$ cat src/rtl/aes_key_sched_ctrl.sv
// AES-128 key-schedule controller: accepts a cipher key, launches the expander,
// captures its 11 round keys into a local store and serves indexed round-key reads.
module aes_key_sched_ctrl #(
  parameter int CAP_DELAY = 1
) (
  input  logic        CLK,
  input  logic        RST,
  input  logic        key_valid_in,
  output logic        key_ready_out,
  input  logic [31:0] key0_in,
  input  logic [31:0] key1_in,
  input  logic [31:0] key2_in,
  input  logic [31:0] key3_in,
  input  logic        abort_in,
  output logic        exp_start_out,
  output logic [31:0] exp_key0_out,
  output logic [31:0] exp_key1_out,
  output logic [31:0] exp_key2_out,
  output logic [31:0] exp_key3_out,
  input  logic [31:0] exp_rk0_in,
  input  logic [31:0] exp_rk1_in,
  input  logic [31:0] exp_rk2_in,
  input  logic [31:0] exp_rk3_in,
  input  logic        rk_req_in,
  input  logic [3:0]  rk_idx_in,
  output logic        rk_valid_out,
  output logic        rk_err_out,
  output logic [31:0] rk0_out,
  output logic [31:0] rk1_out,
  output logic [31:0] rk2_out,
  output logic [31:0] rk3_out,
  output logic        keys_ready_out,
  output logic        busy_out
);

  typedef enum logic [2:0] {
    ST_IDLE    = 3'd0,
    ST_LAUNCH  = 3'd1,
    ST_WAIT    = 3'd2,
    ST_CAPTURE = 3'd3,
    ST_READY   = 3'd4
  } state_e;

  localparam int         NUM_RK   = 11;
  localparam logic [3:0] RK_LAST  = 4'd10;
  // Only reached when CAP_DELAY > 1; WAIT spans CAP_DELAY-1 cycles.
  localparam logic [1:0] DLY_LAST = 2'(CAP_DELAY - 2);

  state_e       state_q, state_d;
  logic [1:0]   dly_q, dly_d;
  logic [3:0]   cnt_q, cnt_d;
  logic [127:0] exp_key_q, exp_key_d;
  logic         start_q, start_d;
  logic         busy_q, busy_d;
  logic         key_ready_q, key_ready_d;
  logic         keys_ready_q, keys_ready_d;
  logic         wr_en_s;
  logic [127:0] rk_in_s;
  logic [127:0] store_q [NUM_RK];
  logic [127:0] rd_data_s;
  logic         rk_valid_q, rk_valid_d;
  logic         rk_err_q, rk_err_d;
  logic [127:0] rk_data_q, rk_data_d;

  assign rk_in_s = {exp_rk0_in, exp_rk1_in, exp_rk2_in, exp_rk3_in};

  // Control FSM next state; status outputs are decoded from the next state so they register in step with it.
  always_comb begin
    state_d   = state_q;
    dly_d     = dly_q;
    cnt_d     = cnt_q;
    exp_key_d = exp_key_q;
    wr_en_s   = 1'b0;
    case (state_q)
      ST_IDLE, ST_READY: begin
        if (abort_in) begin
          state_d = ST_IDLE;
        end else if (key_valid_in) begin
          exp_key_d = {key0_in, key1_in, key2_in, key3_in};
          state_d   = ST_LAUNCH;
        end else begin
          state_d = state_q;
        end
      end
      ST_LAUNCH: begin
        dly_d = 2'd0;
        cnt_d = 4'd0;
        if (abort_in) begin
          state_d = ST_IDLE;
        end else if (CAP_DELAY > 1) begin
          state_d = ST_WAIT;
        end else begin
          state_d = ST_CAPTURE;
        end
      end
      ST_WAIT: begin
        if (abort_in) begin
          state_d = ST_IDLE;
        end else if (dly_q == DLY_LAST) begin
          state_d = ST_CAPTURE;
        end else begin
          dly_d = dly_q + 2'd1;
        end
      end
      ST_CAPTURE: begin
        if (abort_in) begin
          state_d = ST_IDLE;
        end else begin
          wr_en_s = 1'b1;
          if (cnt_q == RK_LAST) begin
            state_d = ST_READY;
          end else begin
            cnt_d = cnt_q + 4'd1;
          end
        end
      end
      default: begin
        state_d = ST_IDLE;
      end
    endcase
    start_d      = (state_d == ST_LAUNCH);
    busy_d       = (state_d == ST_LAUNCH) || (state_d == ST_WAIT) || (state_d == ST_CAPTURE);
    key_ready_d  = (state_d == ST_IDLE) || (state_d == ST_READY);
    keys_ready_d = (state_d == ST_READY);
  end

  // Control state and registered status outputs.
  always_ff @(posedge CLK or negedge RST) begin
    if (!RST) begin
      state_q      <= ST_IDLE;
      dly_q        <= 2'd0;
      cnt_q        <= 4'd0;
      exp_key_q    <= 128'd0;
      start_q      <= 1'b0;
      busy_q       <= 1'b0;
      key_ready_q  <= 1'b1;
      keys_ready_q <= 1'b0;
    end else begin
      state_q      <= state_d;
      dly_q        <= dly_d;
      cnt_q        <= cnt_d;
      exp_key_q    <= exp_key_d;
      start_q      <= start_d;
      busy_q       <= busy_d;
      key_ready_q  <= key_ready_d;
      keys_ready_q <= keys_ready_d;
    end
  end

  // Round-key store, written only while capturing.
  always_ff @(posedge CLK or negedge RST) begin
    if (!RST) begin
      for (int i = 0; i < NUM_RK; i++) begin
        store_q[i] <= 128'd0;
      end
    end else begin
      for (int i = 0; i < NUM_RK; i++) begin
        if (wr_en_s && (cnt_q == 4'(i))) begin
          store_q[i] <= rk_in_s;
        end
      end
    end
  end

  // Read-port response; keys_ready_q still reflects the old schedule in the accept cycle.
  always_comb begin
    rd_data_s  = 128'd0;
    rk_valid_d = rk_req_in;
    rk_err_d   = 1'b0;
    rk_data_d  = 128'd0;
    for (int i = 0; i < NUM_RK; i++) begin
      if (rk_idx_in == 4'(i)) begin
        rd_data_s = store_q[i];
      end else begin
        rd_data_s = rd_data_s;
      end
    end
    if (rk_req_in) begin
      if (keys_ready_q && (rk_idx_in <= RK_LAST)) begin
        rk_data_d = rd_data_s;
      end else begin
        rk_err_d = 1'b1;
      end
    end else begin
      rk_err_d = 1'b0;
    end
  end

  // Read-port response registers.
  always_ff @(posedge CLK or negedge RST) begin
    if (!RST) begin
      rk_valid_q <= 1'b0;
      rk_err_q   <= 1'b0;
      rk_data_q  <= 128'd0;
    end else begin
      rk_valid_q <= rk_valid_d;
      rk_err_q   <= rk_err_d;
      rk_data_q  <= rk_data_d;
    end
  end

  assign key_ready_out  = key_ready_q;
  assign exp_start_out  = start_q;
  assign exp_key0_out   = exp_key_q[127:96];
  assign exp_key1_out   = exp_key_q[95:64];
  assign exp_key2_out   = exp_key_q[63:32];
  assign exp_key3_out   = exp_key_q[31:0];
  assign rk_valid_out   = rk_valid_q;
  assign rk_err_out     = rk_err_q;
  assign rk0_out        = rk_data_q[127:96];
  assign rk1_out        = rk_data_q[95:64];
  assign rk2_out        = rk_data_q[63:32];
  assign rk3_out        = rk_data_q[31:0];
  assign keys_ready_out = keys_ready_q;
  assign busy_out       = busy_q;

endmodule

$ cat config.mk
export PLATFORM = asap7
export DESIGN_NAME = aes_key_sched_ctrl
export DESIGN_NICKNAME = d
export VERILOG_FILES = /design/src/rtl/aes_key_sched_ctrl.sv
export SDC_FILE = /design/constraint.sdc
export NUM_CORES = 2
export LEC_CHECK = 0
export ABC_AREA = 1
export BUFFER_PORTS_ARGS = -buffer_cell BUFx2_ASAP7_75t_R
export CORE_AREA = 3 3 47.9 48.1
export CORNER = BC
export DETAILED_ROUTE_END_ITERATION = 10
export DIE_AREA = 0 0 50.9 51.1
export PLACE_DENSITY_LB_ADDON = 0.3
export SETUP_SLACK_MARGIN = 5.0
export SLEW_MARGIN = 20
export SYNTH_ARGS = -nofsm -noshare
export SYNTH_HDL_FRONTEND = slang
export SYNTH_SLANG_ARGS = --single-unit
$ cat constraint.sdc
# times in ps, capacitances in fF
create_clock -name CLK -period 360 [get_ports CLK]
set_clock_uncertainty 10 [all_clocks]
set_input_delay 72 -clock CLK [delete_from_list [all_inputs] [get_ports CLK]]
set_output_delay 72 -clock CLK [all_outputs]
set_load 0.5 [all_outputs]
==> results.cfg <==
[timing]
min_period_ps = 325
drv_slew = 0
slew_headroom_pct = 12.5
setup_viol = 0
finalHoldViolCount = 0
timing.fmax_mhz = 3080
rsz0062_at_grt = false
tightest_slew_ps = 280
finalSetupTns_ps = 0
fin_crit_sh_pct = 90.1

[route]
drc = 0
vias_per_cell = 7.57
wire_per_inst_um = 2.67
first_iter_violations = 2592
ant_nets = 0
dr.pass1.iters = 6
routed_wl_um = 32800
vias = 93000

[worst_setup_path]
crit_end = store_q[532]
required_ps = 418
cp.arrival_ps = 383
startpoint_type = register
r2r_cells = 8
cp_cell_sequence = INVx1 > AND3x1 > NAND2x1 > OR4x2 > BUFx3 > BUFx6f > NAND2x1 > OAI21x1
critPathMaxFanout = 42
cp-end-kind = register
r2r_slack_ps = 35
cp_common_cell = NAND2x1
slowest_stage = DFFASRHQNx1
startpoint = state_q[1]
slowest_delay_ps = 57
crit_family = simple AND/OR/NAND/NOR gates
rr_endpoint = store_q[532]
critPathBufInv = 3
r2r-start = state_q[1]
critPathKind = reg -> reg
path_depth = 8

[cts]
cts_tree = done
post_cts_resized = 0
cts_max_level = 3
path_clk_slew_ps = 24
cts_sinks = 1678
numCtsBuffers = 86
root_buffer = BUFx16f
clockBufferDepth = 3
clock_latency_ps = 85

[synth]
synth_common_cells = NAND2x1 (1834), DFFASRHQNx1 (1678), INVx1 (1513), OAI21x1 (1203), NAND3x1 (670)
netlist_area_mm2 = 0.00134
async_flop_share_pct = 100
synth-seq-cells = 1678
yosysMostFrequentCell = NAND2x1
yosysWarnings = 1
syn_area_per_cell_um2 = 0.145
ys_types = 30
synth_ff_type = DFFASRHQNx1
ys_seq_area_share_pct = 47.3
yosysTopAreaCell = DFFASRHQNx1
synth_area_leaders = DFFASRHQNx1 (47%), NAND2x1 (12%), OAI21x1 (10%)
synth_cells = 9286
synth_top_area_share_pct = 47.3

[cells_and_area]
fillers = 8698
fin_nets = 12100
antennaDiodeCount = 0
drive_gt1_share_pct = 15.4
syn_to_final_growth_pct = 14.6
finalNonFillerCells = 12300
final_util_pct = 76.6

[pwr]
power.switching_uw = 5590
power_density_mw_per_mm2 = 11300
leakage_uw = 0.825
seqPwrFrac_pct = 41.5
irDropWorstVdd_v = 0.00764
p_clk_share_pct = 35.9
p_comb_share_pct = 22.6
swShare_pct = 32.1
p_int_uw = 11900

[min_path]
holdCritStartpoint = exp_rk2_in[14]
hp-class = in -> reg
min_path_cells = 4

[outcome]
status = completed

[floorplan]
start_util_pct = 66.8
die_h_um = 51.1
die_w_um = 50.9
core_mm2 = 0.00201
die_area_mm2 = 0.00260
num_io_pins = 527
row_count = 166

[global_route]
grt_util_all_layers_pct = 14.9
grt_pass1_vias = 84200
grt_pass1_wl_um = 49400
gr-total-overflow = 0
grt_max_degree = 102

[placement]
io_buffers = 526
dpl.hpwl_um = 22200
place.gp.congestion = 0.594
dp.cells = 11600

[flow_run]
maxCapViolCount = 0
## final cells by class
cell class | instances | area, µm² | area share, %
Timing Repair Buffer | 1492 | 125 | 8.13
Inverter | 1515 | 66.4 | 4.31
Tie cell | 1678 | 73.4 | 4.77
Sequential cell | 1678 | 636 | 41.3
Clock buffer | 128 | 44.4 | 2.89
Tap cell | 416 | 12.1 | 0.788
Multi-Input combinational cell | 5350 | 579 | 37.6
Clock inverter | 30 | 2.55 | 0.166
## worst min-delay path, stage by stage
cell and delay (ps):
BUFx2 11, BUFx2 19, NAND2x1 13, OAI21x1 6
## state kept, by name, indices dropped and copies added, names as in the netlist
register	cells
keys_ready_out	1
busy_out	1
rk_valid_out	1
state_q	2
exp_start_out	1
rk_err_out	1
rk_data_q	128
store_q	1408
dly_q	2
exp_key_q	128
cnt_q	4
key_ready_out	1
## cell usage in the layout, fill, tap and decap left out, types with 157 or more instances in the layout
cell type	count
NAND3x1	670
AOI21x1	307
INVx1	1510
AO21x1	433
BUFx2	1110
BUFx3	230
DFFASRHQNx1	1678
BUFx6f	157
OAI21x1	1203
NOR2x1	602
NAND2x1	1829
TIEHIx1	1678
## logic make-up (layout without fill, tap and decap cells)
group | count (synthesis) | in the layout | synth area share (%)
other | 1 | 1678 | 0.00325
buffers and inverters | 2257 | 3165 | 9.62
AOI/OAI and AO/OA | 2206 | 2206 | 18.9
and+or+nand+nor | 3144 | 3144 | 24.2
DFF | 1678 | 1678 | 47.3
## power groups by stage
| stage | registers, µW | clock network (µW) | logic (µW) |
|---|---|---|---|
| floorplan | 7240 | 0 | 2650 |
| global placement | 7300 | 0 | 3360 |
| detailed placement | 7320 | 0 | 3430 |
| CTS | 7200 | 6250 | 3820 |
| global route | 7260 | 6440 | 4110 |
| finish | 7240 | 6270 | 3950 |
## layer usage
layer / up-vias / wire length [µm] / share of wire (%) / GRT usage (%)
M5: 18 / 657 / 2.0 / 2.07
M4: 518 / 6290 / 19 / 5.70
M6: 0 / 22 / 0.067 / 0
M3: 8716 / 16400 / 50 / 30.8
M2: 51600 / 9450 / 29 / 34.2
M1: 32200 / - / - / -
M7: - / 0 / 0 / 0
## metrics by stage
stage	hold slack, ps	total power [µW]	setup WS (ps)	area [µm²]
after floorplan	26.9	9880	104	1420
after global placement	27.8	10700	34.8	1450
after detailed placement	28.0	10800	36.7	1450
after CTS	0.0222	17300	50.5	1540
after global routing	5.65	17800	32.8	1540
final	13.4	17400	35.5	1540
## repair_timing
item,in CTS,in global routing
hold endpoints to repair,967,0
setup endpoints to repair,0,0
setup buffers,0,0
hold buffers,575,0
## worst min path at each step
stage | endpoint
finish | store_q[686]
global route | store_q[686]
CTS | exp_key_q[24]
detailed placement | store_q[748]
global placement | store_q[1325]
floorplan | store_q[1267]
Power figures use the tool's default switching activity.
